Note: the PDK is modified. The flow below ran on IHP SG13G2 with a modified .lib file, in which the cells' delays, pin capacitances and power were randomly rescaled. The results are therefore not those of the original IHP SG13G2. The other PDK files (.lef, .gds, wire RC) are unchanged.

**src/rtl/mips_mdu.sv**
```systemverilog
// mips_mdu: iterative MIPS multiply/divide unit that owns the architectural HI/LO registers.
// Define MIPS_MDU_DIV_EN to build the restoring divider; without it DIV/DIVU are no-ops.
module mips_mdu (
    input  logic        clk,
    input  logic        rst_n,
    input  logic        StartE,
    input  logic [2:0]  MdOpE,
    input  logic [31:0] SrcAE,
    input  logic [31:0] SrcBE,
    input  logic        FlushE,
    output logic [31:0] HI,
    output logic [31:0] LO,
    output logic        BusyE,
    output logic        DoneE
);
    localparam logic [2:0] OP_MTHI = 3'b100;
    localparam logic [2:0] OP_MTLO = 3'b101;

`ifdef MIPS_MDU_DIV_EN
    typedef enum logic [1:0] {IDLE = 2'd0, MUL = 2'd1, DIV = 2'd2, DONE = 2'd3} mduState_t;
`else
    typedef enum logic [1:0] {IDLE = 2'd0, MUL = 2'd1, DONE = 2'd3} mduState_t;
`endif

    mduState_t   stateReg, stateNext;
    logic        busyReg;
    logic [5:0]  cntReg;
    logic [63:0] accReg;
    logic [31:0] opndReg;
    logic        negLoReg;
    logic [31:0] hiReg, loReg;

    logic        accept, opSigned, startMul, lastIter;
    logic [31:0] magA, magB;
    logic [32:0] mulSum;
    logic [63:0] mulStep, accNeg;
    logic [31:0] resHi, resLo;

    assign accept   = (stateReg == IDLE) && StartE && !FlushE;
    assign opSigned = ~MdOpE[0];
    assign startMul = accept && (MdOpE[2:1] == 2'b00);
    assign lastIter = (cntReg == 6'd31);
    // Magnitudes of 0x80000000 wrap to 0x80000000, i.e. 2^31 as unsigned.
    assign magA = (opSigned && SrcAE[31]) ? 32'd0 - SrcAE : SrcAE;
    assign magB = (opSigned && SrcBE[31]) ? 32'd0 - SrcBE : SrcBE;

    // Shift-add: multiplier sits in the low half and is consumed LSB first.
    assign mulSum  = {1'b0, accReg[63:32]} + (accReg[0] ? {1'b0, opndReg} : 33'd0);
    assign mulStep = {mulSum, accReg[31:1]};
    assign accNeg  = 64'd0 - accReg;

`ifdef MIPS_MDU_DIV_EN
    logic        negHiReg, isDivReg;
    logic        startDiv, divByZero, geq;
    logic [32:0] trial;
    logic [31:0] remNext;
    logic [63:0] divStep;

    assign startDiv  = accept && (MdOpE[2:1] == 2'b01);
    assign divByZero = (SrcBE == 32'd0);
    // Restoring step: {remainder, dividend} shifts left one bit, quotient bit enters at LSB.
    assign trial     = accReg[63:31];
    assign geq       = (trial >= {1'b0, opndReg});
    assign remNext   = geq ? trial[31:0] - opndReg : trial[31:0];
    assign divStep   = {remNext, accReg[30:0], geq};

    always_comb begin
        if (isDivReg) begin
            resHi = negHiReg ? 32'd0 - accReg[63:32] : accReg[63:32];
            resLo = negLoReg ? 32'd0 - accReg[31:0]  : accReg[31:0];
        end else begin
            {resHi, resLo} = negLoReg ? accNeg : accReg;
        end
    end
`else
    assign {resHi, resLo} = negLoReg ? accNeg : accReg;
`endif

    always_ff @(posedge clk or negedge rst_n) begin
        if (!rst_n) begin
            stateReg <= IDLE;
            busyReg  <= 1'b0;
        end else begin
            stateReg <= stateNext;
            busyReg  <= (stateNext != IDLE);
        end
    end

    always_comb begin
        stateNext = stateReg;
        if (FlushE) begin
            stateNext = IDLE;
        end else begin
            case (stateReg)
                IDLE: begin
                    if (startMul) stateNext = MUL;
`ifdef MIPS_MDU_DIV_EN
                    else if (startDiv) stateNext = divByZero ? DONE : DIV;
`endif
                end
                MUL:  if (lastIter) stateNext = DONE;
`ifdef MIPS_MDU_DIV_EN
                DIV:  if (lastIter) stateNext = DONE;
`endif
                DONE:    stateNext = IDLE;
                default: stateNext = IDLE;
            endcase
        end
    end

    // A flush in DONE cancels the write-back, so the pulse is withheld too.
    always_comb begin
        DoneE = (stateReg == DONE) && !FlushE;
    end

    assign BusyE = busyReg;
    assign HI    = hiReg;
    assign LO    = loReg;

    always_ff @(posedge clk or negedge rst_n) begin
        if (!rst_n) begin
            cntReg   <= 6'd0;
            accReg   <= 64'd0;
            opndReg  <= 32'd0;
            negLoReg <= 1'b0;
            hiReg    <= 32'd0;
            loReg    <= 32'd0;
`ifdef MIPS_MDU_DIV_EN
            negHiReg <= 1'b0;
            isDivReg <= 1'b0;
`endif
        end else begin
            if (accept && MdOpE == OP_MTHI) hiReg <= SrcAE;
            if (accept && MdOpE == OP_MTLO) loReg <= SrcAE;

            if (startMul) begin
                accReg   <= {32'd0, magB};
                opndReg  <= magA;
                cntReg   <= 6'd0;
                negLoReg <= opSigned & (SrcAE[31] ^ SrcBE[31]);
`ifdef MIPS_MDU_DIV_EN
                isDivReg <= 1'b0;
            end else if (startDiv) begin
                cntReg   <= 6'd0;
                isDivReg <= 1'b1;
                if (divByZero) begin
                    accReg   <= {SrcAE, 32'hFFFF_FFFF};
                    negLoReg <= 1'b0;
                    negHiReg <= 1'b0;
                end else begin
                    accReg   <= {32'd0, magA};
                    opndReg  <= magB;
                    negLoReg <= opSigned & (SrcAE[31] ^ SrcBE[31]);
                    negHiReg <= opSigned & SrcAE[31];
                end
            end else if (stateReg == DIV) begin
                accReg <= divStep;
                cntReg <= cntReg + 6'd1;
`endif
            end else if (stateReg == MUL) begin
                accReg <= mulStep;
                cntReg <= cntReg + 6'd1;
            end

            if (DoneE) begin
                hiReg <= resHi;
                loReg <= resLo;
            end
        end
    end
endmodule
```
**config.mk**
```make
export PLATFORM = ihp-sg13g2
export DESIGN_NAME = mips_mdu
export DESIGN_NICKNAME = d
export VERILOG_FILES = /design/src/rtl/mips_mdu.sv
export SDC_FILE = /design/constraint.sdc
export NUM_CORES = 1
export LEC_CHECK = 0
export BUFFER_PORTS_ARGS = -buffer_cell sg13g2_buf_2
export CORE_UTILIZATION = 55
export CTS_CLUSTER_SIZE = 6
export DETAILED_ROUTE_END_ITERATION = 6
export GPL_TIMING_DRIVEN = 0
export LIB_FILES = /design/modified/sg13g2_stdcell_typ_1p20V_25C.lib
export PLACE_DENSITY_LB_ADDON = 0.3
export SLEW_MARGIN = 10
export SYNTH_ARGS = -nofsm -noshare
export SYNTH_HDL_FRONTEND = slang
export SYNTH_SLANG_ARGS = --single-unit
```
**constraint.sdc**
```tcl
create_clock -name clk -period 3.1 [get_ports clk]
set_clock_uncertainty 0.1 [all_clocks]
set_input_delay 0.155 -clock clk [delete_from_list [all_inputs] [get_ports clk]]
set_output_delay 0.155 -clock clk [all_outputs]
set_load 0.1 [all_outputs]
```
**ihp-sg13g2_excerpts/config.mk**
```make
# Excerpt of ihp-sg13g2/config.mk
# A value set with ?= is a default, which the design's own settings replace.
export DONT_USE_CELLS += \
sg13g2_lgcp_1 \
sg13g2_sighold \
sg13g2_slgcp_1 \
sg13g2_dfrbp_2
export CORE_MARGIN ?= 17.5
export PLACE_DENSITY ?= 0.65
export MIN_ROUTING_LAYER    ?= Metal2
export MAX_ROUTING_LAYER    ?= Metal5
```
**ihp-sg13g2_excerpts/tech.lef**
```lef
# Excerpt of ihp-sg13g2/lef/sg13g2_tech.lef
LAYER Metal1
  TYPE ROUTING ;
  DIRECTION HORIZONTAL ;
  PITCH 0.42 ;
  WIDTH 0.16 ;
END Metal1
LAYER Metal2
  TYPE ROUTING ;
  DIRECTION VERTICAL ;
  PITCH 0.48 ;
  WIDTH 0.20 ;
END Metal2
LAYER Metal3
  TYPE ROUTING ;
  DIRECTION HORIZONTAL ;
  PITCH 0.42 ;
  WIDTH 0.20 ;
END Metal3
LAYER Metal4
  TYPE ROUTING ;
  DIRECTION VERTICAL ;
  PITCH 0.48 ;
  WIDTH 0.20 ;
END Metal4
LAYER Metal5
  TYPE ROUTING ;
  DIRECTION HORIZONTAL ;
  PITCH 0.42 ;
  WIDTH 0.20 ;
END Metal5
# Excerpt of ihp-sg13g2/lef/sg13g2_stdcell.lef
SITE CoreSite
  CLASS CORE ;
  SIZE 0.48 BY 3.78 ;
END CoreSite
```
**ihp-sg13g2_excerpts/setRC.tcl**
```tcl
# Excerpt of ihp-sg13g2/setRC.tcl
# kohm/um and pF/um, for estimates until the routed wires are extracted.
set_layer_rc -layer Metal2 -resistance 2.53519E-03 -capacitance 1.69121E-04
set_layer_rc -layer Metal3 -resistance 1.54329E-03 -capacitance 1.82832E-04
set_layer_rc -layer Metal4 -resistance 6.31424E-04 -capacitance 1.66454E-04
set_layer_rc -layer Metal5 -resistance 6.84051E-04 -capacitance 8.57431E-05
set_wire_rc -signal -resistance 2.07259E-03 -capacitance 1.73072E-04
set_wire_rc -clock -resistance 2.48603E-03 -capacitance 1.44812E-04
```
**ihp-sg13g2_excerpts/modified/cells.lib**
```liberty
/* modified .lib: these are not the original PDK's values */
/* An excerpt, not the whole library; the values are the modified ones that the flow read. Cells:
   for some kinds of gate, the type with the most instances after synthesis of run 1. It also covers
   part of the worst setup path after synthesis of run 1. Delay tables are given for some arcs of
   that path, cut to the rows and columns near its slews and loads. Where several tables fit an
   arc's edges, the slowest sets its delay; tables that set no delay on this path are left out. The
   other tables are samples, cut to their first index points. Everything else is left out. */
/* /design/modified/sg13g2_stdcell_typ_1p20V_25C.lib (modified) */
library (sg13g2_stdcell_typ_1p20V_25C) {
  delay_model : table_lookup;
  capacitive_load_unit (1,pf);
  leakage_power_unit : "1pW";
  time_unit : "1ns";
  voltage_unit : "1V";
  nom_voltage : 1.2;
  power_lut_template (POWER_7x7ds1) {
    variable_1 : input_transition_time;
    variable_2 : total_output_net_capacitance;
  }
  lu_table_template (TIMING_DELAY_7x7ds1) {
    variable_1 : input_net_transition;
    variable_2 : total_output_net_capacitance;
  }
  power_lut_template (passive_POWER_7x1ds1) {
    variable_1 : input_transition_time;
  }
  cell (sg13g2_a21oi_1) {
    area : 9.072;
    cell_leakage_power : 49.2251;
    pin (Y) {
      direction : "output";
      function : "!((A1*A2)+B1)";
      timing () {
        related_pin : "A2";
        timing_sense : negative_unate;
        timing_type : combinational;
        cell_fall (TIMING_DELAY_7x7ds1) {
          index_1 ("0.0186, 0.0966, 0.174");
          index_2 ("0.001, 0.0234");
          values ( \
            "0.0454755, 0.143773", \
            "0.0754262, 0.182606", \
            "0.0951141, 0.21624" \
          );
        }
      }
    }
    pin (A1) {
      direction : "input";
      capacitance : 0.00280295;
      rise_capacitance : 0.00277691;
      fall_capacitance : 0.00282899;
    }
    pin (A2) {
      direction : "input";
      capacitance : 0.00283603;
      rise_capacitance : 0.00287911;
      fall_capacitance : 0.00279294;
    }
    pin (B1) {
      direction : "input";
      capacitance : 0.00267681;
      rise_capacitance : 0.00274238;
      fall_capacitance : 0.00261124;
    }
  }
  cell (sg13g2_and2_1) {
    area : 9.072;
    cell_leakage_power : 71.5572;
    pin (X) {
      direction : "output";
      function : "(A*B)";
      timing () {
        related_pin : "A";
        timing_sense : positive_unate;
        timing_type : combinational;
        cell_rise (TIMING_DELAY_7x7ds1) {
          index_1 ("0.0186, 0.0966");
          index_2 ("0.001, 0.0234, 0.039");
          values ( \
            "0.0948054, 0.193167, 0.255663", \
            "0.140837, 0.24059, 0.302977" \
          );
        }
      }
    }
    pin (A) {
      direction : "input";
      capacitance : 0.00269511;
      rise_capacitance : 0.00269703;
      fall_capacitance : 0.00269318;
    }
    pin (B) {
      direction : "input";
      capacitance : 0.00268829;
      rise_capacitance : 0.00274487;
      fall_capacitance : 0.0026317;
    }
  }
  cell (sg13g2_buf_1) {
    area : 7.2576;
    cell_leakage_power : 70.6029;
    pin (X) {
      direction : "output";
      function : "A";
      internal_power () {
        related_pin : "A";
        rise_power (POWER_7x7ds1) {
          index_1 ("0.0186, 0.0966, 0.174");
          index_2 ("0.001, 0.0234, 0.039");
          values ( \
            "0.00411438, 0.00440958, 0.004402", \
            "0.003919, 0.00416096, 0.00421626", \
            "0.00394635, 0.00412385, 0.00413006" \
          );
        }
      }
    }
    pin (A) {
      direction : "input";
      capacitance : 0.00196915;
      rise_capacitance : 0.00199468;
      fall_capacitance : 0.00194362;
    }
  }
  cell (sg13g2_buf_4) {
    area : 14.5152;
    pin (X) {
      direction : "output";
      function : "A";
      timing () {
        related_pin : "A";
        timing_sense : positive_unate;
        timing_type : combinational;
        cell_fall (TIMING_DELAY_7x7ds1) {
          index_1 ("0.0186, 0.0966");
          index_2 ("0.001, 0.0936");
          values ( \
            "0.051829, 0.105116", \
            "0.0828714, 0.136996" \
          );
        }
      }
    }
    pin (A) {
      direction : "input";
      capacitance : 0.00322087;
      rise_capacitance : 0.0033575;
      fall_capacitance : 0.00308425;
    }
  }
  cell (sg13g2_dfrbpq_1) {
    area : 48.9888;
    cell_leakage_power : 316.52;
    pin (Q) {
      direction : "output";
      function : "IQ";
      timing () {
        related_pin : "CLK";
        timing_sense : non_unate;
        timing_type : rising_edge;
        cell_fall (TIMING_DELAY_7x7ds1) {
          index_1 ("0.0186, 0.0966");
          index_2 ("0.001, 0.0234");
          values ( \
            "0.219085, 0.296948", \
            "0.272489, 0.350531" \
          );
        }
      }
    }
    pin (CLK) {
      direction : "input";
      capacitance : 0.00285277;
      rise_capacitance : 0.00305843;
      fall_capacitance : 0.00261283;
      internal_power () {
        rise_power (passive_POWER_7x1ds1) {
          index_1 ("0.0186, 0.0966");
          values ( \
            "0.00983165, 0.00948784" \
          );
        }
      }
    }
    pin (D) {
      direction : "input";
      capacitance : 0.00146221;
      rise_capacitance : 0.00145182;
      fall_capacitance : 0.00147261;
    }
    pin (RESET_B) {
      direction : "input";
      capacitance : 0.00523926;
      rise_capacitance : 0.00524949;
      fall_capacitance : 0.00523073;
    }
    ff (IQ,IQN) {
      clear : "RESET_B'";
      clocked_on : "CLK";
      next_state : "D";
    }
  }
  cell (sg13g2_inv_1) {
    area : 5.4432;
    cell_leakage_power : 50.4026;
    pin (Y) {
      direction : "output";
      function : "!(A)";
      timing () {
        related_pin : "A";
        timing_sense : negative_unate;
        timing_type : combinational;
        cell_rise (TIMING_DELAY_7x7ds1) {
          index_1 ("0.0186, 0.0966");
          index_2 ("0.001, 0.0234, 0.039");
          values ( \
            "0.0306414, 0.126496, 0.190924", \
            "0.0593518, 0.189795, 0.25679" \
          );
        }
      }
    }
    pin (A) {
      direction : "input";
      capacitance : 0.00220794;
      rise_capacitance : 0.00224778;
      fall_capacitance : 0.0021681;
    }
  }
  cell (sg13g2_mux2_1) {
    area : 18.144;
    cell_leakage_power : 147.803;
    pin (X) {
      direction : "output";
      function : "(!S*A0)+(S*A1)";
      timing () {
        related_pin : "A0";
        timing_sense : positive_unate;
        timing_type : combinational;
        cell_rise (TIMING_DELAY_7x7ds1) {
          index_1 ("0.0186, 0.0966");
          index_2 ("0.001, 0.0234");
          values ( \
            "0.109645, 0.207655", \
            "0.158932, 0.257404" \
          );
        }
      }
    }
    pin (A0) {
      direction : "input";
      capacitance : 0.00228005;
      rise_capacitance : 0.00231487;
      fall_capacitance : 0.00224523;
    }
    pin (A1) {
      direction : "input";
      capacitance : 0.00236538;
      rise_capacitance : 0.00240006;
      fall_capacitance : 0.0023307;
    }
    pin (S) {
      direction : "input";
      capacitance : 0.00414125;
      rise_capacitance : 0.0041792;
      fall_capacitance : 0.0041033;
    }
  }
  cell (sg13g2_nand2_1) {
    area : 7.2576;
    cell_leakage_power : 46.31;
    pin (Y) {
      direction : "output";
      function : "!(A*B)";
    }
    pin (A) {
      direction : "input";
      capacitance : 0.00279935;
      rise_capacitance : 0.00283981;
      fall_capacitance : 0.00275889;
    }
    pin (B) {
      direction : "input";
      capacitance : 0.00288878;
      rise_capacitance : 0.00300315;
      fall_capacitance : 0.00277439;
    }
  }
  cell (sg13g2_nand3_1) {
    area : 9.072;
    pin (Y) {
      direction : "output";
      function : "!(A*B*C)";
      timing () {
        related_pin : "A";
        timing_sense : negative_unate;
        timing_type : combinational;
        cell_fall (TIMING_DELAY_7x7ds1) {
          index_1 ("0.0186, 0.0966");
          index_2 ("0.001, 0.0234");
          values ( \
            "0.0588657, 0.241526", \
            "0.0930236, 0.290889" \
          );
        }
      }
    }
    pin (A) {
      direction : "input";
      capacitance : 0.00279338;
      rise_capacitance : 0.00282827;
      fall_capacitance : 0.00275849;
    }
    pin (B) {
      direction : "input";
      capacitance : 0.00291921;
      rise_capacitance : 0.00302146;
      fall_capacitance : 0.00281695;
    }
    pin (C) {
      direction : "input";
      capacitance : 0.00288979;
      rise_capacitance : 0.00300724;
      fall_capacitance : 0.00277235;
    }
  }
  cell (sg13g2_nor2_1) {
    area : 7.2576;
    cell_leakage_power : 43.1202;
    pin (Y) {
      direction : "output";
      function : "!(A+B)";
    }
    pin (A) {
      direction : "input";
      capacitance : 0.00294946;
      rise_capacitance : 0.00292181;
      fall_capacitance : 0.0029771;
    }
    pin (B) {
      direction : "input";
      capacitance : 0.00283149;
      rise_capacitance : 0.00290299;
      fall_capacitance : 0.00275998;
    }
  }
  cell (sg13g2_nor2_2) {
    area : 10.8864;
    pin (Y) {
      direction : "output";
      function : "!(A+B)";
      timing () {
        related_pin : "B";
        timing_sense : negative_unate;
        timing_type : combinational;
        cell_rise (TIMING_DELAY_7x7ds1) {
          index_1 ("0.0966, 0.174, 0.3294");
          index_2 ("0.001, 0.0234");
          values ( \
            "0.0428155, 0.110591", \
            "0.0515812, 0.134139", \
            "0.0637377, 0.170148" \
          );
        }
      }
    }
    pin (A) {
      direction : "input";
      capacitance : 0.00562922;
      rise_capacitance : 0.00558487;
      fall_capacitance : 0.00567357;
    }
    pin (B) {
      direction : "input";
      capacitance : 0.00543619;
      rise_capacitance : 0.00557859;
      fall_capacitance : 0.00529378;
    }
  }
  cell (sg13g2_o21ai_1) {
    area : 9.072;
    cell_leakage_power : 115.242;
    pin (Y) {
      direction : "output";
      function : "!((A1+A2)*B1)";
      timing () {
        related_pin : "A2";
        timing_sense : negative_unate;
        timing_type : combinational;
        cell_rise (TIMING_DELAY_7x7ds1) {
          index_1 ("0.0186, 0.0966");
          index_2 ("0.001, 0.0234");
          values ( \
            "0.0736896, 0.272619", \
            "0.110751, 0.31751" \
          );
        }
      }
      internal_power () {
        related_pin : "B1";
        rise_power (POWER_7x7ds1) {
          index_1 ("0.0186, 0.0966");
          index_2 ("0.001, 0.0234, 0.039");
          values ( \
            "0.00203685, 0.00265452, 0.00264535", \
            "0.00185239, 0.00237064, 0.00241751" \
          );
        }
      }
    }
    pin (A1) {
      direction : "input";
      capacitance : 0.0034727;
      rise_capacitance : 0.00356811;
      fall_capacitance : 0.00337729;
    }
    pin (A2) {
      direction : "input";
      capacitance : 0.00344082;
      rise_capacitance : 0.00363337;
      fall_capacitance : 0.00324827;
    }
    pin (B1) {
      direction : "input";
      capacitance : 0.00330592;
      rise_capacitance : 0.00339861;
      fall_capacitance : 0.00321323;
    }
  }
  cell (sg13g2_or2_1) {
    area : 9.072;
    cell_leakage_power : 75.8307;
    pin (X) {
      direction : "output";
      function : "(A+B)";
    }
    pin (A) {
      direction : "input";
      capacitance : 0.00251812;
      rise_capacitance : 0.00250849;
      fall_capacitance : 0.00252775;
    }
    pin (B) {
      direction : "input";
      capacitance : 0.00234306;
      rise_capacitance : 0.00239594;
      fall_capacitance : 0.00229018;
    }
  }
  cell (sg13g2_or4_1) {
    area : 14.5152;
    pin (X) {
      direction : "output";
      function : "(A+B+C+D)";
      timing () {
        related_pin : "C";
        timing_sense : positive_unate;
        timing_type : combinational;
        cell_fall (TIMING_DELAY_7x7ds1) {
          index_1 ("0.0186, 0.0966");
          index_2 ("0.001, 0.0234");
          values ( \
            "0.236058, 0.359085", \
            "0.272448, 0.396383" \
          );
        }
      }
    }
    pin (A) {
      direction : "input";
      capacitance : 0.00263961;
      rise_capacitance : 0.00265304;
      fall_capacitance : 0.00262617;
    }
    pin (B) {
      direction : "input";
      capacitance : 0.00254709;
      rise_capacitance : 0.0025829;
      fall_capacitance : 0.0025113;
    }
    pin (C) {
      direction : "input";
      capacitance : 0.00251368;
      rise_capacitance : 0.00256568;
      fall_capacitance : 0.00246169;
    }
    pin (D) {
      direction : "input";
      capacitance : 0.00242994;
      rise_capacitance : 0.0025363;
      fall_capacitance : 0.00232357;
    }
  }
  cell (sg13g2_xor2_1) {
    area : 14.5152;
    cell_leakage_power : 81.3195;
    pin (X) {
      direction : "output";
      function : "(A^B)";
      timing () {
        related_pin : "B";
        timing_sense : positive_unate;
        timing_type : combinational;
        when : "!A";
        cell_rise (TIMING_DELAY_7x7ds1) {
          index_1 ("0.0186, 0.0966, 0.174");
          index_2 ("0.001, 0.0234, 0.039");
          values ( \
            "0.0920763, 0.250117, 0.359427", \
            "0.130596, 0.291308, 0.401545", \
            "0.156786, 0.317591, 0.427814" \
          );
        }
      }
    }
    pin (A) {
      direction : "input";
      capacitance : 0.00557291;
      rise_capacitance : 0.00563924;
      fall_capacitance : 0.00550657;
    }
    pin (B) {
      direction : "input";
      capacitance : 0.00498154;
      rise_capacitance : 0.00506027;
      fall_capacitance : 0.00490282;
    }
  }
}
```
(results with the modified .lib)
Yosys cells after proc, flatten, opt, wreduce, memory -nomap -nowiden --
Index checks and enable logic that the tools add are counted.
Storage, ports and cells: logic and storage cells 52, bits of input ports 71, register bits after elaboration 170
Operators by class: muxes and demuxes 16, bitwise gates (word level) 3, reductions and logical operators 15, equal/unequal tests 5, $add $sub $neg 5
Operator list (count):
- $mux 32 | 7
- $mux 64 | 3
- $sub 1x32->32 const A | 2
- $sub 1x64->64 const A | 1
- $add 32x32->33 | 1
- $mux 6 | 2
- $logic_and 1x1->1 | 8
- $reduce_bool 2->1 | 4
- $add 6x1->6 const B | 1
- $eq 3x3->1 const B | 2
- $eq 6x5->1 const B | 1
- $mux 2 | 3
- $logic_not 2->1 | 2
- $pmux 2 s2 | 1
- $eq 2x1->1 const B | 1
- $eq 2x2->1 const B | 1
- $and 1x1->1 | 1
- $logic_not 1->1 | 1
- $not 1->1 | 1
- $xor 1x1->1 | 1

Logic depth before layout (Yosys ltp) --
Gate-level depths: netlist of run 1.
word-level depth 8, depth in mapped cells 20, depth with buffers taken out 13

Worst setup path before layout of run 1 --
No wires, ideal clock.
path type register to register, start point register accReg[0], end point register hiReg[31] (netlist: HI[31]), path buffers 7, path slack 119 ps, period minus slack after synthesis 2981 ps, stages on the path, launching flop included 21, arrival 2700 ps, cells stage by stage dfrbpq_1 > buf_8 > or4_1 > buf_4 > or4_1 > buf_4 > nor4_2 > buf_8 > nand3_1 > buf_4 > or4_1 > buf_4 > or3_1 > buf_4 > nor4_2 > nand3b_1 > nor2_2 > nand2b_2 > o21ai_1 > xor2_1 > a21oi_1
Between the ends: cells in the longest elaborated chain, start to end 3
RTL lines:
- from (decl) | line 28 | logic [63:0] accReg;
- from (signal assigned) | line 137 | accReg <= {32'd0, magB};
- from (signal assigned) | line 161 | accReg <= mulStep;
- $sub 1x64->64 | line 50 | assign accNeg = 64'd0 - accReg;
- $mux 64 | line 76 | assign {resHi, resLo} = negLoReg ? accNeg : accReg;
- $mux 32 | line 165 | if (DoneE) begin
- to (signal assigned) | line 133 | if (accept && MdOpE == OP_MTHI) hiReg <= SrcAE;
- to (signal assigned) | line 166 | hiReg <= resHi;
- to (decl) | line 31 | logic [31:0] hiReg, loReg;
Every way passes these cells. A chain may end at the register's enable or synchronous reset.

Worst setup path after layout of run 1 --
start point register accReg[3], end point register hiReg[31] (netlist: HI[31])
The elaborated chain is that of the path after synthesis.

Use of the excerpt's cells after synthesis of run 1 --
Instances and area:
- o21ai_1 | count 241, total area 2186.4 um^2
- buf_1 | count 236, total area 1712.8 um^2
- nand2_1 | count 214, total area 1553.1 um^2
- dfrbpq_1 | count 169, total area 8279.1 um^2
- nor2_1 | count 105, total area 762.0 um^2
- xor2_1 | count 102, total area 1480.6 um^2
- a21oi_1 | count 82, total area 743.9 um^2
- mux2_1 | count 55, total area 997.9 um^2
- nand3_1 | count 48, total area 435.5 um^2
- inv_1 | count 46, total area 250.4 um^2
- and2_1 | count 34, total area 308.4 um^2
- or2_1 | count 33, total area 299.4 um^2
- or4_1 | count 10, total area 145.2 um^2
- buf_4 | count 9, total area 130.6 um^2
- nor2_2 | count 1, total area 10.9 um^2
- other types (18) | count 314, total area 3793.5 um^2
- total | count 1699, total area 23089.6 um^2

Worst setup path after synthesis of run 1, arc by arc --
No wires, ideal clock.
Launch: path type register to register, clock arrival at the launching flip-flop 0.0000 ns
Arc by arc:
- dfrbpq_1 | pins CLK to Q, edges rise to fall, input slew 0.0000 ns, load capacitance 0.0073 pF, cell delay 0.2283 ns, arrival at the output 0.2283 ns
- buf_8 | pins A to X, edges fall to fall, input slew 0.0464 ns, load capacitance 0.0153 pF, cell delay 0.0675 ns, arrival at the output 0.2958 ns
- or4_1 | pins A to X, edges fall to fall, input slew 0.0185 ns, load capacitance 0.0031 pF, cell delay 0.2760 ns, arrival at the output 0.5719 ns
- buf_4 | pins A to X, edges fall to fall, input slew 0.0601 ns, load capacitance 0.0112 pF, cell delay 0.0743 ns, arrival at the output 0.6462 ns
- or4_1 | pins A to X, edges fall to fall, input slew 0.0209 ns, load capacitance 0.0031 pF, cell delay 0.2772 ns, arrival at the output 0.9233 ns
- buf_4 | pins A to X, edges fall to fall, input slew 0.0602 ns, load capacitance 0.0138 pF, cell delay 0.0758 ns, arrival at the output 0.9992 ns
- nor4_2 | pins C to Y, edges fall to rise, input slew 0.0225 ns, load capacitance 0.0076 pF, cell delay 0.1097 ns, arrival at the output 1.1089 ns
- buf_8 | pins A to X, edges rise to rise, input slew 0.1072 ns, load capacitance 0.0173 pF, cell delay 0.0860 ns, arrival at the output 1.1948 ns
- nand3_1 | pins A to Y, edges rise to fall, input slew 0.0219 ns, load capacitance 0.0031 pF, cell delay 0.0774 ns, arrival at the output 1.2722 ns
- buf_4 | pins A to X, edges fall to fall, input slew 0.0828 ns, load capacitance 0.0110 pF, cell delay 0.0832 ns, arrival at the output 1.3554 ns
- or4_1 | pins C to X, edges fall to fall, input slew 0.0215 ns, load capacitance 0.0031 pF, cell delay 0.2488 ns, arrival at the output 1.6043 ns
- buf_4 | pins A to X, edges fall to fall, input slew 0.0602 ns, load capacitance 0.0119 pF, cell delay 0.0747 ns, arrival at the output 1.6790 ns
- or3_1 | pins B to X, edges fall to fall, input slew 0.0214 ns, load capacitance 0.0031 pF, cell delay 0.1932 ns, arrival at the output 1.8723 ns
- buf_4 | pins A to X, edges fall to fall, input slew 0.0494 ns, load capacitance 0.0193 pF, cell delay 0.0747 ns, arrival at the output 1.9470 ns
- nor4_2 | pins C to Y, edges fall to rise, input slew 0.0255 ns, load capacitance 0.0058 pF, cell delay 0.1014 ns, arrival at the output 2.0484 ns
- nand3b_1 | pins B to Y, edges rise to fall, input slew 0.0942 ns, load capacitance 0.0081 pF, cell delay 0.1687 ns, arrival at the output 2.2171 ns
- nor2_2 | pins B to Y, edges fall to rise, input slew 0.1324 ns, load capacitance 0.0084 pF, cell delay 0.0716 ns, arrival at the output 2.2888 ns
- nand2b_2 | pins B to Y, edges rise to fall, input slew 0.0594 ns, load capacitance 0.0060 pF, cell delay 0.0681 ns, arrival at the output 2.3569 ns
- o21ai_1 | pins A2 to Y, edges fall to rise, input slew 0.0514 ns, load capacitance 0.0051 pF, cell delay 0.1259 ns, arrival at the output 2.4828 ns
- xor2_1 | pins B to X, edges rise to rise, input slew 0.1149 ns, load capacitance 0.0029 pF, cell delay 0.1503 ns, arrival at the output 2.6330 ns
- a21oi_1 | pins A2 to Y, edges rise to fall, input slew 0.0686 ns, load capacitance 0.0015 pF, cell delay 0.0669 ns, arrival at the output 2.6999 ns
At the end point: arrival 2.6999 ns, data required time 2.8184 ns, path slack 0.1185 ns

(results with the modified .lib)
==> results of run 1 <==
==> cell usage in the layout, fill, tap and decap left out, types with 16 or more instances in the layout <==
master,count
nand2_1,212
nand2b_1,20
nor2_1,104
buf_8,36
xnor2_1,78
buf_1,376
nand3_1,48
or2_1,33
buf_16,16
buf_4,17
a21oi_1,82
o21ai_1,241
nor2b_1,18
inv_1,46
dfrbpq_1,168
and2_1,34
xor2_1,102
nor3_1,33
buf_2,119
a22oi_1,60
mux2_1,55
==> worst max-delay path, cell delays in order (launching register included) <==
cell,delay (ps)
dfrbpq_1,240
buf_4,70
or4_1,290
buf_4,80
or4_1,230
buf_4,80
nor4_2,100
buf_8,90
nand3_1,90
buf_4,80
or4_1,260
buf_4,90
or3_1,200
buf_8,80
nor4_2,120
nand3b_1,150
buf_2,90
nor2_2,50
nand2b_2,70
o21ai_1,150
xor2_1,170
a21oi_1,80
==> report_power, final <==
part	switching, mW	total, mW	internal [mW]
clock	0.730	1.90	1.17
sequential	0.126	3.37	3.25
combinational	2.16	3.15	0.985
==> area by class of cell <==
class                      count  area (um2)
fill                        2117       14200
multi-input combinational   1224       12600
sequential                   169        8280
buffer                       260        2020
timing repair buffer         247        1990
clock buffer                  58        1630
inverter                      46         250
==> cell usage after synthesis (all sizes together) <==
cell    count
buf       260
o21ai     241
nand2     214
dfrbpq    169
nor2      106
xor2      102
a21oi      82
xnor2      78
a22oi      60
mux2       55
nand3      48
inv        46
nor3       35
and2       34
or2        33
nand2b     22
nor4       19
nor2b      18
a221oi     14
and3       12
a21o       11
or3        10
or4        10
nand3b      9
nand4       9
and4        2
==> metal layers <==
metal,part of all wire,GRT usage
Metal4,0.11,0.0196
Metal3,0.41,0.205
Metal2,0.48,0.354
Metal5,0.0069,0.00223
==> kinds of logic after synthesis <==
| group | synth area share |
|---|---|
| xor+xnor | 0.113 |
| buf+inv | 0.0978 |
| mux | 0.0432 |
| compound gates | 0.170 |
| flops | 0.359 |
| simple gates | 0.217 |
==> through the flow <==
step,setup slack (ps),cell area (um2),hold WS [ps],cells,util
after floorplan,119,23100,193,1699,-
after global placement,-213,24000,220,1796,0.585
after detailed placement,-241,24900,219,1923,0.608
after CTS,-17.1,26600,17.7,1991,0.650
after global routing,-208,26800,19.9,2004,0.654
final,-33.5,26800,44.5,2004,0.654
==> worst paths after layout <==
path,from,end,depth (start not counted)
min reg2reg,cntReg[5],stateReg[1],1
min in group asynchronous,rst_n,cntReg[5],2
min,SrcBE[16],accReg[16],3
max,accReg[3],HI[31],21
max in group asynchronous,rst_n,HI[4],5
max reg2reg,accReg[3],HI[31],21
==> registers in the layout, summed over array words and instances (netlist names) <==
name and cells:
LO 32, cntReg 6, accReg 64, negLoReg 1
opndReg 32, HI 32, stateReg 2
==> what timing repair did <==
action | in CTS | in global routing
hold buffers | 1 | 0
gates cloned | 0 | 0
setup buffers | 9 | 13
endpoints found under the setup margin | 8 | 12
pin swaps | 12 | 14
gates resized for setup | 0 | 14
endpoints found under the hold margin | 2 | 0
==> impl_metrics.tcl, run 1 <==
set metrics [dict create \
    tightestPinTransition_ps 340 \
    n_tap_cell 0 \
    grt_start_max_net_pins 17 \
    fp.dieW_um 240 \
    wl_metal2_mm 29.8 \
    ff2ff_setup_slack_ps -30 \
    crit_arrival_ps 3140 \
    drv_fanout 1 \
    cts-root-buf "buf_8" \
    path_clk_slew_ps 30 \
    numCtsBuffers 49 \
    relSlewSlack 0.864 \
    crit_path_end_kind "register" \
    die_area_um2 57600 \
    syn_avg_cell_area_um2 13.6 \
    insertion_delay_ps 290 \
    power.density_nw_per_um2 315 \
    place.gp.congestion 0.540 \
    drt_wl_total_mm 62.3 \
    wl_per_cell_um 31.1 \
    core_area_um2 41000 \
    startpoint_type "register" \
    status "finished, violations left" \
    slew_violations 0 \
    dp_hpwl_mm 50.0 \
    first_pass_iters 5 \
    io_pins 137 \
    netlist.area_leader.share 0.359 \
    power.leakage_nw 765 \
    synth_nets 1770 \
    yosys.area.top_type "dfrbpq_1" \
    syn2layout_area_growth_pct 15.9 \
    cts_sinks 169 \
    ant_nets 0 \
    criticalPathCategory "register to register" \
    ys_seq_area_frac 0.359 \
    grt_pass1_vias 12500 \
    required_ps 3110 \
    wl_metal3_mm 25.6 \
    fin_nets 2068 \
    drive_gt1_frac 0.103 \
    synth.area.top_cells "dfrbpq_1 36%, o21ai_1 9.5%, buf_1 7.4%" \
    h-tree-depth 5 \
    ys_seq_elements 169 \
    grt_pass1_wl_mm 92.4 \
    crit_fanout 5 \
    rsz0062_at_grt "yes" \
    syn_area_um2 23100 \
    hp-class "input port to register" \
    port-buffer-count 97 \
    cts_tree "done" \
    post-route-period-util 1.01 \
    num_vias 13300 \
    die_h_um 240 \
    drtIter0Drc 1338 \
    cap_violations 0 \
    finalPower_mw 8.43 \
    max_freq_ghz 0.319 \
    cts_buffer_depth 3 \
    track_usage 0.141 \
    n_antenna_cell 0 \
    hold_violations 0 \
    synth_cell_types 33 \
    avgViaCountPerCell 6.65 \
    ys_warn_count 1 \
    setup_viol 1 \
    start_util 0.564 \
    antenna_found_initial 0 \
    tns_ps -33.5 \
    peakVddDrop_v 0.00404 \
    worst_slack_ps -33.5 \
    min_period_ps 3130 \
    synth_cells 1699 \
    route.metal4.wl_mm 6.58 \
    grt_overflow 0 \
    drc 0 \
    rows 53 \
    violations "max-fanout violations, negative setup slack" \
]
Power figures use the tool's default switching activity.
==> run 2: changes to the inputs <==
--- a/config.mk
+++ b/config.mk
@@ -6,12 +6,12 @@
 export NUM_CORES = 1
 export LEC_CHECK = 0
 export BUFFER_PORTS_ARGS = -buffer_cell sg13g2_buf_2
-export CORE_UTILIZATION = 55
+export CORE_UTILIZATION = 35
 export CTS_CLUSTER_SIZE = 6
 export DETAILED_ROUTE_END_ITERATION = 6
 export GPL_TIMING_DRIVEN = 0
 export LIB_FILES = /design/modified/sg13g2_stdcell_typ_1p20V_25C.lib
-export PLACE_DENSITY_LB_ADDON = 0.3
+export PLACE_DENSITY = 0.54
 export SLEW_MARGIN = 10
 export SYNTH_ARGS = -nofsm -noshare
 export SYNTH_HDL_FRONTEND = slang
(results with the modified .lib)
==> run 2 against run 1 <==
Effect of this change:
- the run ends with max-fanout violations unresolved
- die area rose by 48%
- critical path depth unchanged
- worst setup slack gained 57 ps
- final cell count rose by 0.45%
- critical endpoint unchanged
- final area rose by 0.41%
- flip-flop and latch count unchanged
- clock-buffer cell count stayed put
- non-clock buffer count up 9
==> impl_metrics.tcl, run 2 (synthesized netlist as in run 1, its figures left out) <==
set metrics [dict create \
    setup_viol 0 \
    crit_fanout 6 \
    n_antenna_cell 0 \
    h-tree-depth 5 \
    hp-start "SrcBE[0]" \
    drt_wl_total_mm 69.1 \
    tightestPinTransition_ps 355 \
    final_core_util 0.414 \
    cts-root-buf "buf_8" \
    r2r_end "HI[31]" \
    p_comb_frac 0.374 \
    first_pass_iters 5 \
    hold-path-endpoint "accReg[0]" \
    slew_violations 0 \
    core_area_um2 64900 \
    drv_fanout 1 \
    drc 0 \
    p_clk_frac 0.228 \
    power.switching_mw 3.07 \
    die_area_um2 85200 \
    rows 67 \
    wl_metal3_mm 29.6 \
    worst_slack_ps 23.2 \
    hold_violations 0 \
    start_util 0.356 \
    fp.dieW_um 292 \
    grt_pass1_wl_mm 99.4 \
    power.leakage_nw 1910 \
    route.metal4.wl_mm 5.06 \
    fin_nets 2077 \
    dpl.cell_count 1924 \
    hp-class "input port to register" \
    crit_arrival_ps 3100 \
    min_period_ps 3080 \
    ant_nets 0 \
    die_h_um 292 \
    track_usage 0.105 \
    place.gp.congestion 0.529 \
    crit_path_end_kind "register" \
    dp_hpwl_mm 55.4 \
    syn2layout_area_growth_pct 16.4 \
    largest_register_ff_count 64 \
    cts_tree "done" \
    grt_pass1_vias 12600 \
    status "finished, violations left" \
    cts_buffer_depth 3 \
    pre_cts_ws_ps -258 \
    peakVddDrop_v 0.00714 \
    rsz0062_at_grt "yes" \
    grt_overflow 0 \
    path_clk_slew_ps 20 \
    intPower_mw 5.41 \
    reg2regPathDepth 21 \
    final_common_cell "buf_1" \
    insertion_delay_ps 300 \
    wl_metal2_mm 34.4 \
    cap_violations 0 \
    antenna_found_initial 1 \
    avgViaCountPerCell 6.50 \
    relSlewSlack 0.858 \
    io_pins 137 \
    p_seq_frac 0.398 \
    drive_gt1_frac 0.109 \
    stdcell_count 2013 \
    max_freq_ghz 0.325 \
    startpoint_type "register" \
    wl_per_cell_um 34.3 \
    ff2ff_setup_slack_ps 20 \
    power.density_nw_per_um2 316 \
    grt_start_max_net_pins 17 \
    cts_sinks 169 \
    num_vias 13100 \
    largest_register "accReg" \
    reg2reg_from "accReg[0]" \
    violations "max-fanout violations" \
    layout.cells.most_common_list "371 x buf_1, 241 x o21ai_1, 212 x nand2_1" \
    drtIter0Drc 1032 \
    post-route-period-util 0.993 \
    required_ps 3120 \
    hold_depth 3 \
    fillers 4186 \
    port-buffer-count 97 \
    switching_share 0.362 \
    numCtsBuffers 49 \
    n_tap_cell 0 \
    finalPower_mw 8.48 \
    criticalPathCategory "register to register" \
]
[run 2: per-layer routing]
metal,vias up,global-route usage,part of all wire
Metal5,-,0,0.00020
Metal4,6,0.0131,0.073
Metal3,532,0.161,0.43
Metal2,6149,0.256,0.50
Metal1,6390,-,-
[run 2: stage by stage]
step / cell area, um2 / hold WS [ps] / TNS, ps
4_1_cts: 26700 / 0.714 / 0
3_3_place_gp: 24000 / 225 / -768
3_5_place_dp: 24900 / 233 / -1160
6_report: 26900 / 30.4 / 0
2_1_floorplan: 23100 / 193 / 0
5_1_grt: 26900 / 1.80 / -364
[run 2: repair_timing]
item / CTS / global route
endpoints found under the hold margin: 2 / 0
hold buffers: 1 / 0
pin swaps: 10 / 13
cloned: 0 / 0
setup buffers: 13 / 17
endpoints found under the setup margin: 8 / 17
gates resized for setup: 2 / 23
[run 2: how the worst max path moves through the flow]
stage	end	from	slack, ps
after detailed placement	HI[31]	accReg[0]	-260
final	HI[31]	accReg[0]	20
after global placement	HI[31]	accReg[0]	-230
after global routing	HI[31]	accReg[0]	-130
after floorplan	HI[31]	accReg[0]	120
after CTS	accReg[61]	accReg[39]	7
[run 2: cell type report]
cell class,instances,area (um2),area share
multi-input combinational,1224,12600,0.469
sequential,169,8280,0.308
timing repair buffer,256,2090,0.0776
buffer,260,2030,0.0754
clock buffer,58,1630,0.0608
inverter,46,250,0.00931
[run 2: power groups by stage]
| stage | Sequential, mW | Clock (mW) | Combinational [mW] |
|---|---|---|---|
| CTS | 3.37 | 1.94 | 3.13 |
| finish | 3.37 | 1.93 | 3.17 |
| detailed placement | 3.39 | 0 | 3.11 |
| global placement | 3.40 | 0 | 3.00 |
| floorplan | 4.00 | 0 | 1.69 |
| global route | 3.41 | 2.04 | 3.44 |
[run 2: worst max-delay path, stage by stage, from the launching register on]
cell and delay, ps:
dfrbpq_2 250, buf_8 70, or4_1 280, buf_4 80
or4_1 230, buf_4 80, nor4_2 110, buf_8 90
nand3_1 110, buf_4 90, or4_1 220, buf_4 80
or3_1 200, buf_8 80, nor4_2 90, nand3b_1 130
buf_2 90, nor2_2 50, nand2b_2 70, o21ai_1 150
xor2_1 170, a21oi_1 80
==> run 3: changes to the inputs <==
--- a/config.mk
+++ b/config.mk
@@ -5,13 +5,13 @@
 export SDC_FILE = /design/constraint.sdc
 export NUM_CORES = 1
 export LEC_CHECK = 0
-export BUFFER_PORTS_ARGS = -buffer_cell sg13g2_buf_2
 export CORE_UTILIZATION = 35
 export CTS_CLUSTER_SIZE = 6
 export DETAILED_ROUTE_END_ITERATION = 6
+export DONT_BUFFER_PORTS = 1
 export GPL_TIMING_DRIVEN = 0
 export LIB_FILES = /design/modified/sg13g2_stdcell_typ_1p20V_25C.lib
-export PLACE_DENSITY = 0.54
+export PLACE_DENSITY = 0.51
 export SLEW_MARGIN = 10
 export SYNTH_ARGS = -nofsm -noshare
 export SYNTH_HDL_FRONTEND = slang
==> constraint.sdc (replaced) <==
create_clock -name clk -period 3.1 [get_ports clk]
set_clock_uncertainty 0.1 [all_clocks]
set_input_delay 0.62 -clock clk [delete_from_list [all_inputs] [get_ports clk]]
set_output_delay 0.62 -clock clk [all_outputs]
set_load 0.1 [all_outputs]
(results with the modified .lib)
==> run 3 against run 2 <==
Effect of this change:
- the flow finishes with violations (max-fanout violations, negative setup slack)
- hold slack improved by 220 ps
- via count decreased by 3.9%
- final cell count decreased by 5.8%
- maximum frequency fell by 0.82%
- critical path depth is the same
- sequential power is 20% higher
- worst setup slack lost 26 ps
- sequential share of layout area is 1.2 points higher
- non-clock buffer count fell by 117
- critical path type unchanged
- largest cell class unchanged
==> impl_metrics.tcl, run 3 (synthesized netlist as in run 1, its figures left out) <==
set metrics [dict create \
    grt_pass1_wl_mm 97.8 \
    status "finished, violations left" \
    hp-class "register to register" \
    die_area_um2 85200 \
    power.switching_mw 3.02 \
    setup_viol 1 \
    cap_violations 0 \
    hold_violations 0 \
    track_usage 0.104 \
    cts_hold_buf 0 \
    worst_path_dominant_cell_family "simple AND/OR/NAND/NOR gates" \
    peakVddDrop_v 0.00818 \
    relSlewSlack 0.704 \
    place.gp.congestion 0.527 \
    fin_nets 1960 \
    critical_path.most_common_cell "buf_4" \
    dp_hpwl_mm 53.7 \
    wl_metal2_mm 35.3 \
    die_h_um 292 \
    wl_metal3_mm 29.4 \
    grt_start_max_net_pins 170 \
    crit_fanout 6 \
    avgViaCountPerCell 6.63 \
    antenna_found_initial 0 \
    switching_share 0.361 \
    grt_overflow 0 \
    cts_sinks 169 \
    cts-root-buf "buf_8" \
    holdWs_ps 254 \
    p_clk_frac 0.232 \
    drv_fanout 1 \
    min_period_ps 3100 \
    ff2ff_setup_slack_ps -2 \
    slowest_delay_ps 270 \
    p_seq_frac 0.487 \
    first_pass_iters 5 \
    h-tree-depth 5 \
    final_core_util 0.398 \
    insertion_delay_ps 290 \
    tns_ps -2.33 \
    wl_per_cell_um 36.0 \
    pre_cts_ws_ps -531 \
    crit_arrival_ps 3120 \
    drive_gt1_frac 0.0670 \
    crit_buf_inv 8 \
    power.density_nw_per_um2 323 \
    startpoint_type "register" \
    power.leakage_nw 1960 \
    n_antenna_cell 0 \
    port-buffer-count 0 \
    fp.dieW_um 292 \
    largest_register "accReg" \
    post-route-period-util 1.00 \
    num_vias 12600 \
    rows 67 \
    cts_buffer_depth 3 \
    cts_tree "done" \
    criticalPathCategory "register to register" \
    numCtsBuffers 49 \
    rsz0062_at_grt "yes" \
    layout.cells.most_common_list "354 x buf_1, 241 x o21ai_1, 211 x nand2_1" \
    path_clk_slew_ps 20 \
    required_ps 3120 \
    largest_register_ff_count 64 \
    drt_wl_total_mm 68.3 \
    ant_nets 0 \
    tightestPinTransition_ps 741 \
    critPathSlowestCell "or4_1" \
    final_common_cell "buf_1" \
    crit_path_end_kind "register" \
    p_comb_frac 0.281 \
    worst_slack_ps -2.33 \
    start_util 0.356 \
    intPower_mw 5.33 \
    io_pins 137 \
    syn2layout_area_growth_pct 12.0 \
    drc 0 \
    slew_violations 0 \
    n_tap_cell 0 \
    violations "max-fanout violations, negative setup slack" \
    max_freq_ghz 0.322 \
    grt_pass1_vias 12100 \
    route.metal4.wl_mm 3.55 \
    drtIter0Drc 937 \
    path_cells "buf_8 > or4_1 > buf_4 > or4_1 > buf_4 > nor4_2 > buf_8 > nand3_1 > buf_4 > or4_1 > buf_4 > or3_1 > buf_8 > nor4_2 > nand3b_1 > buf_2 > nor2_2 > nand2b_2 > o21ai_1 > xor2_1 > a21oi_1" \
    core_area_um2 64900 \
]
[run 3: cell count changes in the layout (fill, tap and decap cells not counted)]
| cell | previous run | this run |
|---|---|---|
| nand2_1 | 212 | 211 |
| nor3_2 | 2 | 3 |
| and2_2 | 0 | 1 |
| nor2b_1 | 18 | 17 |
| buf_1 | 371 | 354 |
| dlygate4sd3_1 | 1 | 0 |
| nor2_2 | 1 | 3 |
| nand2_2 | 2 | 3 |
| nor2b_2 | 0 | 1 |
| nor2_1 | 105 | 103 |
| nor3_1 | 33 | 32 |
| buf_2 | 131 | 32 |
| and2_1 | 34 | 33 |
[run 3: power by group through the flow]
stage	Sequential (mW)	Clock (mW)	Combinational (mW)
floorplan	4.00	0	1.69
global placement	4.09	0	2.17
detailed placement	4.09	0	2.29
CTS	4.08	1.94	2.31
global route	4.10	2.04	2.60
finish	4.06	1.94	2.35
[run 3: path summary, 6_finish.rpt]
kind | from | endpoint | cells past startpoint
max | accReg[0] | HI[31] | 21
min | cntReg[5] | stateReg[1] | 1
max reg2reg | accReg[0] | HI[31] | 21
min reg2reg | cntReg[5] | stateReg[1] | 1
max in group asynchronous | rst_n | accReg[44] | 0
min in group asynchronous | rst_n | accReg[26] | 0
[run 3: final cells by class]
class	count	area, um2
multi-input combinational	1224	12600
clock buffer	58	1630
buffer	260	2040
fill	4225	39000
sequential	169	8280
inverter	46	250
timing repair buffer	139	1040
[run 3: through the flow]
| step | area, um2 | std cells | power [mW] |
|---|---|---|---|
| 2_1_floorplan | 23100 | 1699 | 5.69 |
| 6_report | 25900 | 1896 | 8.35 |
| 4_1_cts | 25600 | 1867 | 8.33 |
| 3_3_place_gp | 23100 | 1699 | 6.26 |
| 3_5_place_dp | 23800 | 1796 | 6.38 |
| 5_1_grt | 25900 | 1896 | 8.74 |
[run 3: worst reg2reg max path, stage delays in order, from the launching register on]
cell      delay (ps)
dfrbpq_1         250
buf_8             80
or4_1            270
buf_4             80
or4_1            230
buf_4             80
nor4_2           110
buf_8             90
nand3_1          100
buf_4             90
or4_1            260
buf_4             80
or3_1            200
buf_8             80
nor4_2            90
nand3b_1         130
buf_2             90
nor2_2            50
nand2b_2          70
o21ai_1          140
xor2_1           170
a21oi_1           70
[run 3: routing by layer]
metal | vias to the layer above | track usage | part of all wire
Metal5 | - | 0 | 0.00035
Metal2 | 6001 | 0.263 | 0.52
Metal3 | 398 | 0.160 | 0.43
Metal4 | 4 | 0.00382 | 0.052
Metal1 | 6166 | - | -
[run 3: what timing repair did]
action / in CTS / in global routing
pin swaps: 11 / 20
endpoints found under the setup margin: 16 / 26
setup buffers: 13 / 29
gates cloned: 0 / 0
resized for setup: 7 / 23
